### src/rtl/multi_dataflow_package.sv
// Shared types and sizing for the multi-dataflow engine controller.
// Holds the FSM state encoding and the counter-width rule.
package multi_dataflow_package;

   typedef enum logic [1:0] {
      IDLE  = 2'd0,
      START = 2'd1,
      RUN   = 2'd2,
      DONE  = 2'd3
   } engine_state_t;

   // One extra bit so a counter can hold the full CNT_LEN value.
   function automatic int unsigned cnt_w(input int unsigned len);
      return $clog2(len) + 1;
   endfunction

   localparam int unsigned CNT_W = cnt_w(1024);

endpackage

### src/rtl/multi_dataflow_out_counter.sv
// One output-stream channel: latched limit, saturating transfer counter,
// sticky overrun flag and a 'reached' indication for the completion check.
module multi_dataflow_out_counter #(
   parameter int unsigned CW = 11
) (
   input  logic          clk_i,
   input  logic          rst_ni,
   input  logic          clear_i,
   input  logic          load_i,
   input  logic          count_en_i,
   input  logic          hs_i,
   input  logic [CW-1:0] limit_i,
   output logic [CW-1:0] cnt_o,
   output logic          overrun_o,
   output logic          reached_o
);

   logic [CW-1:0] lim_q;
   logic          active;

   // A zero limit masks the channel: it is always reached and never counts.
   assign active    = (lim_q != '0);
   assign reached_o = !active || (cnt_o == lim_q);

   always_ff @(posedge clk_i or negedge rst_ni) begin
      if (!rst_ni) begin
         lim_q     <= '0;
         cnt_o     <= '0;
         overrun_o <= 1'b0;
      end else if (clear_i) begin
         lim_q     <= '0;
         cnt_o     <= '0;
         overrun_o <= 1'b0;
      end else if (load_i) begin
         lim_q     <= limit_i;
         cnt_o     <= '0;
         overrun_o <= 1'b0;
      end else if (count_en_i && hs_i && active) begin
         if (cnt_o < lim_q) begin
            cnt_o <= cnt_o + 1'b1;
         end else begin
            overrun_o <= 1'b1;
         end
      end
   end

endmodule

### src/rtl/multi_dataflow_engine_ctrl.sv
// Engine controller: launches the kernel, counts output-stream handshakes on
// N_OUT channels and pulses done once every active channel reaches its limit.
module multi_dataflow_engine_ctrl
   import multi_dataflow_package::*;
#(
   parameter int unsigned N_OUT            = 1,
   parameter int unsigned CNT_LEN          = 1024,
   parameter bit          WAIT_KERNEL_DONE = 1'b1
) (
   input  logic                                    clk_i,
   input  logic                                    rst_ni,
   input  logic                                    clear_i,
   input  logic                                    enable_i,
   input  logic                                    start_i,
   input  logic [N_OUT-1:0][cnt_w(CNT_LEN)-1:0]    cnt_limit_i,
   input  logic [N_OUT-1:0]                        out_valid_i,
   input  logic [N_OUT-1:0]                        out_ready_i,
   input  logic                                    kernel_done_i,
   input  logic                                    kernel_idle_i,
   output logic                                    kernel_start_o,
   output logic [N_OUT-1:0][cnt_w(CNT_LEN)-1:0]    cnt_o,
   output logic [N_OUT-1:0]                        overrun_o,
   output logic                                    done_o,
   output logic                                    ready_o,
   output logic                                    busy_o,
   output engine_state_t                           state_o
);

   localparam int unsigned CW = cnt_w(CNT_LEN);

   // Handshake taps are observe-only: a transfer is valid & ready in the same cycle.
   engine_state_t    state_q, state_d;
   logic [N_OUT-1:0] reached;
   logic             all_reached;
   logic             load;
   logic             count_en;
   logic             kdone_q;

   assign ready_o     = (state_q == IDLE) & kernel_idle_i;
   assign load        = ready_o & start_i & enable_i;
   assign count_en    = (state_q == RUN) & enable_i;
   assign all_reached = &reached;
   assign state_o     = state_q;

   for (genvar g = 0; g < N_OUT; g++) begin : g_chan
      multi_dataflow_out_counter #(
         .CW (CW)
      ) u_cnt (
         .clk_i      (clk_i),
         .rst_ni     (rst_ni),
         .clear_i    (clear_i),
         .load_i     (load),
         .count_en_i (count_en),
         .hs_i       (out_valid_i[g] & out_ready_i[g]),
         .limit_i    (cnt_limit_i[g]),
         .cnt_o      (cnt_o[g]),
         .overrun_o  (overrun_o[g]),
         .reached_o  (reached[g])
      );
   end

   // In START the counters are freshly zeroed, so all_reached means every limit is 0.
   always_comb begin
      state_d = state_q;
      case (state_q)
         IDLE:    if (load) state_d = START;
         START:   if (enable_i) state_d = all_reached ? DONE : RUN;
         RUN:     if (enable_i && all_reached && (kdone_q || !WAIT_KERNEL_DONE)) state_d = DONE;
         DONE:    if (enable_i) state_d = IDLE;
         default: state_d = IDLE;
      endcase
   end

   always_ff @(posedge clk_i or negedge rst_ni) begin
      if (!rst_ni) begin
         state_q        <= IDLE;
         kdone_q        <= 1'b0;
         kernel_start_o <= 1'b0;
         done_o         <= 1'b0;
         busy_o         <= 1'b0;
      end else if (clear_i) begin
         state_q        <= IDLE;
         kdone_q        <= 1'b0;
         kernel_start_o <= 1'b0;
         done_o         <= 1'b0;
         busy_o         <= 1'b0;
      end else begin
         state_q <= state_d;
         if (load) begin
            kdone_q <= 1'b0;
         end else if (kernel_done_i && (state_q == START || state_q == RUN)) begin
            kdone_q <= 1'b1;
         end
         // Pulses fire on state entry only, so a frozen state does not repeat them.
         kernel_start_o <= (state_d == START) && (state_q != START);
         done_o         <= (state_d == DONE) && (state_q != DONE);
         busy_o         <= (state_d != IDLE);
      end
   end

endmodule
### config.mk
export PLATFORM = asap7
export DESIGN_NAME = multi_dataflow_engine_ctrl
export DESIGN_NICKNAME = d
export VERILOG_FILES = /design/src/rtl/multi_dataflow_package.sv /design/src/rtl/multi_dataflow_out_counter.sv /design/src/rtl/multi_dataflow_engine_ctrl.sv
export SDC_FILE = /design/constraint.sdc
export NUM_CORES = 1
export LEC_CHECK = 0
export ABC_AREA = 1
export CORE_UTILIZATION = 25
export CORNER = TC
export DETAILED_ROUTE_END_ITERATION = 8
export DONT_BUFFER_PORTS = 1
export GPL_ROUTABILITY_DRIVEN = 0
export HOLD_SLACK_MARGIN = 5.0
export PLACE_DENSITY = 0.45
export SYNTH_ARGS = -nofsm -noshare
export SYNTH_HDL_FRONTEND = slang
export SYNTH_SLANG_ARGS = --single-unit
export TNS_END_PERCENT = 10
### constraint.sdc
# times in ps, capacitances in fF
create_clock -name clk_i -period 460 [get_ports clk_i]
set_clock_uncertainty 5 [all_clocks]
set_input_delay 69 -clock clk_i [delete_from_list [all_inputs] [get_ports clk_i]]
set_output_delay 69 -clock clk_i [all_outputs]
set_load 3 [all_outputs]
==> metrics.yaml, run 1 <==
layout:
  instances_no_fill: 360
  final_cell_mix: "INVx1, DFFASRHQNx1, TIEHIx1, NOR2x1"
  final_nets: 295
  drive_gt1_share_pct: 23.19
  n_fill_cell: 625
  antennaDiodeCount: 0
  multi_input_area_sq_um: 18.91
  layout_commonest_cell: "INVx1"
  fin_area_sq_um: 36.87
  regArea_sq_um: 10.99
  areaGrowthSynthToFinish_pct: 9.434
clock_tree:
  clk_latency_ps: 55
  cts.sinks: 29
  ctsHoldBuffers: 2
  cts_buffers: 5
  clock_path_buffers: 2
  cts_tree: "done"
  clockRootBuffer: "BUFx4"
  clkTransAtPathRegs_ps: 20
  htreeDepth: 2
  post_cts_resize_count: 0
  postCtsSetupRepairBufs: 0
drt:
  finalWirelength_um: 644
  dr_wl_m3_um: 305
  viasPerCell: 5.661
  drtPass1Iterations: 2
  vias: 2038
  wl_m4_um: 47
  drc: 0
  wl_m2_um: 250
  drt_iter0_markers: 36
  wire_per_inst_um: 1.789
  ant_nets: 0
sta:
  tns_ps: 0
  setup_viol: 0
  relSlewSlack_pct: 58.62
  layout_setup_ws_ps: 134.7
  clock.fmax_mhz: 3074
  hold_violations: 0
  drv_slew: 0
  post-route-min-period_ps: 325.3
  worst-slew-pin-transition_ps: 132.4
  min_period_over_period_pct: 70.72
  worst_hold_slack_ps: 10.03
  rsz0062_at_grt: "false"
setup_path:
  crit_type: "register to register"
  crit_required_ps: 491
  crit_path_max_fanout: 11
  end_kind: "register"
  r2r_slack_ps: 135
  start_kind: "register"
  cp_data_arrival_time_ps: 357
global_route:
  grt_overflow: 0
  grt_pass1_vias: 1992
  grt_max_degree: 30
  grt_pass1_wl_mm: 1.030
  gr-usage-all-layers_pct: 4.644
power_and_ir_drop:
  ir_drop_v: 0.0009264
  p_leak_nw: 27.44
  powerDensity_nw_per_um2: 3558
die:
  fp.coreArea_sq_um: 131.0
  start_util_pct: 25.71
  io_pins: 38
  die-area_sq_um: 185.2
  fp-row-count: 42
  dieHeight_um: 13.61
  dieWidth_um: 13.61
yosys:
  synthFlopType: "DFFASRHQNx1"
  netlist_area_sq_um: 33.69
  ys_top_cells_by_area: "DFFASRHQNx1, AOI21x1, OAI21x1"
  synthArstFlopShare_pct: 100.0
  synthCells: 249
  synth_seq_cells: 29
  synth_seq_area_share_pct: 32.63
  ys_warn_count: 1
  synth_area_per_cell_sq_um: 0.1353
  synth_cell_type_count: 32
  synth_top_area_share_pct: 32.63
  yosysTopAreaCell: "DFFASRHQNx1"
place:
  placed_cell_area_sq_um: 36.00
  place_ws_ps: 130.8
  hpwl_um: 510.8
  io_buffers: 0
  dp_cells: 350
min_path:
  hold_path.class: "primary input to register"
job:
  maxCapViolations: 0
status:
  status: "completed"
==> sequential cells by signal, summed over array words and instances (netlist names) <==
| register | flops |
|---|---|
| busy_o | 1 |
| done_o | 1 |
| g_chan.u_cnt.cnt_o | 11 |
| g_chan.u_cnt.lim_q | 11 |
| g_chan.u_cnt.overrun_o | 1 |
| kdone_q | 1 |
| kernel_start_o | 1 |
| state_o | 2 |
==> path summary, 6_finish.rpt <==
path,startpoint,end,cells past startpoint
min in group asynchronous,rst_ni,g_chan[0].u_cnt.cnt_o[2],1
worst max-delay path,g_chan[0].u_cnt.cnt_o[4],g_chan[0].u_cnt.cnt_o[0],8
worst min register to register,kdone_q,kdone_q,2
max in group asynchronous,rst_ni,g_chan[0].u_cnt.lim_q[7],1
worst min-delay path,cnt_limit_i[4],g_chan[0].u_cnt.lim_q[4],1
worst max register to register,g_chan[0].u_cnt.cnt_o[4],g_chan[0].u_cnt.cnt_o[0],8
==> area by class of cell <==
cell class | instances | area share (%)
multi-input cells | 160 | 51.29
flip-flops and latches | 29 | 29.81
well taps | 84 | 6.643
inverters | 48 | 6.445
tie cells | 29 | 3.440
clock buffers | 8 | 1.977
repair buffers | 2 | 0.3954
==> per-stage QoR <==
step	util, %	total power [mW]
after global routing	28.14	0.1382
after global placement	27.47	0.07950
final	28.14	0.1312
after CTS	28.14	0.1334
after floorplan	-	0.07799
after detailed placement	27.47	0.07977
==> metal layers <==
metal / up-vias / share of wire [%] / GRT usage, %
M7: - / 0 / 0
M6: 0 / 0 / 0
M5: 0 / 6.4 / 2.308
M4: 31 / 7.3 / 1.946
M3: 71 / 47 / 8.943
M2: 1141 / 39 / 9.666
M1: 795 / - / -
==> worst max-delay path, cell delays in order (launching register included) <==
cell	delay, ps
DFFASRHQNx1	99
INVx5	25
NAND2x1	19
AOI21x1	18
AOI21x1	15
OAI21x1	15
NOR3x1	66
NOR2x1	27
NOR2x1	15
==> kinds of logic (layout without fill, tap and decap cells) <==
family	Yosys count	count (layout)	synth area share, %
xor gates and xnor gates	16	16	7.875
and+or+nand+nor	81	81	25.88
AOI/OAI and AO/OA	63	63	22.37
DFF	29	29	32.63
buffers and inverters	59	58	11.12
other	1	29	0.1298
==> Yosys cell counts, types with 7 or more instances <==
library cell,count
INVx1,36
DFFASRHQNx1,29
NOR2x1,23
AOI21x1,20
NAND2x1,20
OAI21x1,20
NOR2x2,13
AO22x1,8
INVx2,8
AND2x2,7
BUFx6f,7
XNOR2x2,7
==> report_power, final <==
part           internal [mW]  switching (mW)
logic                 0.0108          0.0205
clock network         0.0259          0.0253
registers             0.0457         0.00300
total                 0.0824          0.0487
Power figures use the tool's default switching activity.
==> run 2, diff against run 1 <==
--- a/config.mk
+++ b/config.mk
@@ -5,14 +5,14 @@
 export SDC_FILE = /design/constraint.sdc
 export NUM_CORES = 1
 export LEC_CHECK = 0
-export ABC_AREA = 1
+export ABC_AREA = 0
 export CORE_UTILIZATION = 25
 export CORNER = TC
 export DETAILED_ROUTE_END_ITERATION = 8
 export DONT_BUFFER_PORTS = 1
 export GPL_ROUTABILITY_DRIVEN = 0
 export HOLD_SLACK_MARGIN = 5.0
-export PLACE_DENSITY = 0.45
+export PLACE_DENSITY = 0.46
 export SYNTH_ARGS = -nofsm -noshare
 export SYNTH_HDL_FRONTEND = slang
 export SYNTH_SLANG_ARGS = --single-unit
==> constraint.sdc (replaced) <==
# times in ps, capacitances in fF
create_clock -name clk_i -period 270 [get_ports clk_i]
set_clock_uncertainty 5 [all_clocks]
set_input_delay 40.5 -clock clk_i [delete_from_list [all_inputs] [get_ports clk_i]]
set_output_delay 40.5 -clock clk_i [all_outputs]
set_load 3 [all_outputs]
==> run 2 against run 1 <==
Effect of this change: the run now ends with negative setup slack unresolved; via count grew 0.49%; synthesized cell count shrank 27%; area after synthesis shrank 23%; hold slack lost 0.54 ps; total power grew 90%; critical endpoint is now g_chan[0].u_cnt.cnt_o[6]; largest cell class unchanged; largest power group unchanged; highest routed layer unchanged.
==> metrics.yaml, run 2 <==
yosys:
  synth_cell_type_count: 31
  netlist_area_sq_um: 25.97
  synthCells: 182
  ys_top_cells_by_count: "DFFASRHQNx1, NAND2x1, INVx1"
  synth_top_area_share_pct: 42.34
  yosysTopAreaCell: "DFFASRHQNx1"
  synthArstFlopShare_pct: 100.0
  ys_warn_count: 1
  synthFlopType: "DFFASRHQNx1"
  ys_top_cells_by_area: "DFFASRHQNx1, NAND2x1, XNOR2x2"
  synth_seq_cells: 29
  synth_area_per_cell_sq_um: 0.1427
  yosysMostFrequentCell: "DFFASRHQNx1"
  synth_seq_area_share_pct: 42.34
place:
  hpwl_um: 460.8
  io_buffers: 0
  place_ws_ps: -52.59
clock_tree:
  cts.sinks: 29
  cts_tree: "done"
  clock_path_buffers: 2
  clockRootBuffer: "BUFx2"
  htreeDepth: 2
  cts_buffers: 5
  clk_latency_ps: 51
  clkTransAtPathRegs_ps: 32
setup_path:
  crit_path_max_fanout: 6
  cp_data_arrival_time_ps: 357
  crit_type: "register to register"
  crit_chain: "AND4x1, AND5x1, OR4x1, AOI21x1, AND3x4, BUFx6f, BUFx6f, NAND2x2, AND3x2"
  critPathMaxStageDelay_ps: 75
  slowest_stage: "DFFASRHQNx1"
  end_kind: "register"
  cp_common_cell: "BUFx6f"
  crit_required_ps: 301
  start_kind: "register"
power_and_ir_drop:
  power_uw: 248.6
  p_leak_nw: 34.04
  ir_drop_v: 0.002183
  powerDensity_nw_per_um2: 6775
drt:
  ant_nets: 0
  drtPass1Iterations: 4
  finalWirelength_um: 602
  wire_per_inst_um: 1.645
  drc: 0
  viasPerCell: 5.596
  drt_iter0_markers: 55
  vias: 2048
sta:
  hold_violations: 0
  post-route-min-period_ps: 325.9
  worst-slew-pin-transition_ps: 129.5
  setup_viol: 14
  layout_setup_ws_ps: -55.89
  drv_slew: 0
  relSlewSlack_pct: 59.52
  min_period_over_period_pct: 120.7
  clock.fmax_mhz: 3068
  rsz0062_at_grt: "true"
die:
  die-area_sq_um: 148.6
  dieWidth_um: 12.19
  dieHeight_um: 12.19
  start_util_pct: 25.60
  io_pins: 38
  fp-row-count: 37
  fp.coreArea_sq_um: 101.4
layout:
  final_nets: 311
  final_cell_mix: "BUFx3, DFFASRHQNx1, TIEHIx1, BUFx2, NAND2x1"
  drive_gt1_share_pct: 48.97
  areaGrowthSynthToFinish_pct: 41.33
  layout_commonest_cell: "BUFx3"
  antennaDiodeCount: 0
global_route:
  grt_pass1_vias: 1955
  gr-usage-all-layers_pct: 4.981
  grt_pass1_wl_um: 946
  grt_max_degree: 30
  grt_overflow: 0
status:
  status: "finished, violations left"
  failed_checks: "negative setup slack"
min_path:
  hold_path.class: "primary input to register"
job:
  maxCapViolations: 0
## run 2: critical path: cells and delay by family, from the launching register on
kind / cells / cell delay (ps)
simple gates: 6 / 174
flops: 1 / 75
buf+inv: 2 / 41
compound gates: 1 / 15
## run 2: area by class of cell
type,count,area [sq um]
Multi-Input combinational cell,120,13.17
Inverter,24,1.094
Sequential cell,29,10.99
Timing Repair Buffer,82,7.159
Clock buffer,7,0.7727
Tap cell,74,2.158
Clock inverter,1,0.08748
Tie cell,29,1.268
Fill cell,526,64.72
## run 2: where the power goes
group / internal (mW) / switching, mW / leakage [nW]
combinational: 0.0343 / 0.0297 / 28.8
sequential: 0.0790 / 0.00389 / 4.18
clock: 0.0515 / 0.0503 / 1.06
total: 0.165 / 0.0839 / 34.0
## run 2: routing by layer
metal	global-route usage, %	wire length [um]
M2	11.11	252
M3	9.963	292
M4	1.951	37
M5	1.299	20
M6	0	0
M7	0	0
## run 2: cell families after synthesis
group	Yosys count	share of synthesized area (%)
flip-flops	29	42.34
other	1	0.1684
AO/OA/AOI/OAI	45	19.88
AND/OR/NAND/NOR	61	21.45
XOR/XNOR	14	8.647
buffers and inverters	32	7.524
## run 2: repair_timing
item / 4_1_cts / 5_1_grt
resized for setup: 1 / 10
endpoints found under the hold margin: 46 / 1
hold buffers: 20 / 1
setup buffers: 2 / 3
pin swaps: 4 / 12
gates cloned: 0 / 1
setup endpoints to repair: 15 / 15
## run 2: path summary, 6_finish.rpt
path	startpoint	to	slack, ps	cells after the start
hold / removal	cnt_limit_i[7]	g_chan[0].u_cnt.lim_q[7]	9	2
setup reg to reg	g_chan[0].u_cnt.lim_q[5]	g_chan[0].u_cnt.cnt_o[6]	-56	9
min in group asynchronous	rst_ni	g_chan[0].u_cnt.cnt_o[0]	19	2
hold reg to reg	g_chan[0].u_cnt.overrun_o	g_chan[0].u_cnt.overrun_o	70	2
max in group asynchronous	rst_ni	g_chan[0].u_cnt.cnt_o[9]	213	2
setup / recovery	g_chan[0].u_cnt.lim_q[5]	g_chan[0].u_cnt.cnt_o[6]	-56	9
## run 2: per-stage QoR
step | setup TNS (ps) | utilization (%) | std cells | hold slack, ps | area (sq um)
6_report | -633.7 | 36.18 | 366 | 9.497 | 36.70
5_1_grt | -783.4 | 36.18 | 366 | 5.486 | 36.70
4_1_cts | -608.6 | 35.42 | 361 | 7.303 | 35.93
3_5_place_dp | -535.4 | 32.95 | 331 | 14.96 | 33.42
3_3_place_gp | -487.8 | 32.95 | 331 | 14.90 | 33.42
2_1_floorplan | -506.4 | - | 210 | 14.34 | 27.19
==> run 3, diff against run 2 <==
--- a/config.mk
+++ b/config.mk
@@ -12,7 +12,7 @@
 export DONT_BUFFER_PORTS = 1
 export GPL_ROUTABILITY_DRIVEN = 0
 export HOLD_SLACK_MARGIN = 5.0
-export PLACE_DENSITY = 0.46
+export PLACE_DENSITY = 0.45
 export SYNTH_ARGS = -nofsm -noshare
 export SYNTH_HDL_FRONTEND = slang
 export SYNTH_SLANG_ARGS = --single-unit
==> constraint.sdc (replaced) <==
# times in ps, capacitances in fF
create_clock -name clk_i -period 390 [get_ports clk_i]
set_clock_uncertainty 5 [all_clocks]
set_input_delay 58.5 -clock clk_i [delete_from_list [all_inputs] [get_ports clk_i]]
set_output_delay 58.5 -clock clk_i [all_outputs]
set_load 3 [all_outputs]
==> run 3 against run 2 <==
Effect of this change: the run now ends clean; final cell count is 20% lower; critical path depth is 1 lower; via count is 13% lower; hold slack worse by 1.7 ps; total power is 36% lower; register-to-register slack better by 92 ps; clock power is 33% lower; setup slack better by 92 ps.
==> metrics.yaml, run 3 (synthesis results as in run 2) <==
status:
  status: "completed"
sta:
  tns_ps: 0
  rsz0062_at_grt: "false"
  layout_setup_ws_ps: 35.68
  min_period_over_period_pct: 90.85
  relSlewSlack_pct: 60.30
  setup_viol: 0
  worst-slew-pin-transition_ps: 127.1
  hold_violations: 0
  post-route-min-period_ps: 354.3
  drv_slew: 0
  clock.fmax_mhz: 2822
  worst_hold_slack_ps: 7.846
setup_path:
  crit_path_max_fanout: 16
  slowest_stage: "DFFASRHQNx1"
  crit_required_ps: 419
  ff2ff_path_depth: 8
  r2r_slack_ps: 36
  cp_data_arrival_time_ps: 383
  crit_chain: "AND4x1, AND5x1, OR4x1, AOI21x1, AND3x1, BUFx3, AND4x2, OA21x2"
  critPathMaxStageDelay_ps: 82
  cpLargestDelayFamily: "simple AND/OR/NAND/NOR gates"
  r2r-start: "g_chan[0].u_cnt.lim_q[6]"
  end_kind: "register"
  cp_num_buf_inv: 1
  start_kind: "register"
  crit_type: "register to register"
  r2r-end: "g_chan[0].u_cnt.cnt_o[10]"
drt:
  wl_m4_um: 61
  vias: 1775
  finalWirelength_um: 578
  viasPerCell: 6.037
  drc: 0
  dr_wl_m3_um: 246
  ant_nets: 0
  drt_iter0_markers: 26
  drtPass1Iterations: 3
  wire_per_inst_um: 1.966
  wl_m2_um: 241
min_path:
  hold_path.class: "primary input to register"
  whs_endpoint: "state_o[0]"
  hold_path_startpoint: "clear_i"
  holdPathStages: 2
layout:
  final_nets: 239
  final_cell_mix: "DFFASRHQNx1, TIEHIx1, NAND2x1, INVx1, AND3x1"
  n_fill_cell: 503
  areaGrowthSynthToFinish_pct: 16.17
  antennaDiodeCount: 0
  fin_area_sq_um: 30.17
  instances_no_fill: 294
  drive_gt1_share_pct: 30.91
  postLayoutCoreUtil_pct: 29.74
die:
  io_pins: 38
  fp.coreArea_sq_um: 101.4
  dieWidth_um: 12.19
  dieHeight_um: 12.19
  fp-row-count: 37
  die-area_sq_um: 148.6
  start_util_pct: 25.60
place:
  dp_cells: 283
  placed_cell_area_sq_um: 29.10
  place_ws_ps: 46.68
  hpwl_um: 435.8
  io_buffers: 0
job:
  maxCapViolations: 0
clock_tree:
  cts_tree: "done"
  clkTransAtPathRegs_ps: 32
  htreeDepth: 2
  clock_path_buffers: 2
  post_cts_resize_count: 0
  clockRootBuffer: "BUFx2"
  postCtsSetupRepairBufs: 0
  cts_buffers: 5
  cts.sinks: 29
  clk_latency_ps: 51
global_route:
  grt_pass1_vias: 1650
  grt_pass1_wl_um: 897
  gr-usage-all-layers_pct: 4.836
  grt_max_degree: 30
  grt_overflow: 0
power_and_ir_drop:
  ir_drop_v: 0.001258
  p_leak_nw: 21.41
  powerDensity_nw_per_um2: 5288
  power_uw: 159.5
[run 3: layout make-up]
class	count	area, sq um	area share, %
Timing Repair Buffer	10	0.8311	2.755
Inverter	24	1.094	3.625
Tie cell	29	1.268	4.205
Clock buffer	8	0.8456	2.803
Sequential cell	29	10.99	36.44
Multi-Input combinational cell	120	12.98	43.02
Tap cell	74	2.158	7.153
[run 3: repair_timing]
| action | CTS | global route |
|---|---|---|
| hold buffers | 3 | 0 |
| hold endpoints to repair | 31 | 0 |
| setup endpoints to repair | 0 | 0 |
[run 3: per-layer routing]
metal | share of wire [%] | vias to the layer above | track usage (%)
M1 | - | 667 | -
M2 | 42 | 988 | 11.16
M3 | 43 | 91 | 8.446
M4 | 11 | 29 | 2.673
M5 | 5.0 | 0 | 1.686
M6 | 0 | 0 | 0
M7 | 0 | - | 0
[run 3: worst max path at each step]
stage | start | end | slack (ps) | cells past startpoint
after floorplan | g_chan[0].u_cnt.lim_q[1] | g_chan[0].u_cnt.cnt_o[6] | 63 | 9
after global placement | g_chan[0].u_cnt.lim_q[6] | g_chan[0].u_cnt.cnt_o[10] | 50 | 8
after detailed placement | g_chan[0].u_cnt.lim_q[6] | g_chan[0].u_cnt.cnt_o[10] | 47 | 8
after CTS | g_chan[0].u_cnt.lim_q[6] | g_chan[0].u_cnt.cnt_o[10] | 39 | 8
after global routing | g_chan[0].u_cnt.lim_q[6] | g_chan[0].u_cnt.cnt_o[10] | 27 | 8
final | g_chan[0].u_cnt.lim_q[6] | g_chan[0].u_cnt.cnt_o[10] | 36 | 8
[run 3: report_power, final]
| group | total [mW] | switching (mW) | internal [mW] |
|---|---|---|---|
| logic | 0.0331 | 0.0176 | 0.0154 |
| clock network | 0.0683 | 0.0315 | 0.0369 |
| registers | 0.0581 | 0.00335 | 0.0547 |
| total | 0.160 | 0.0524 | 0.107 |
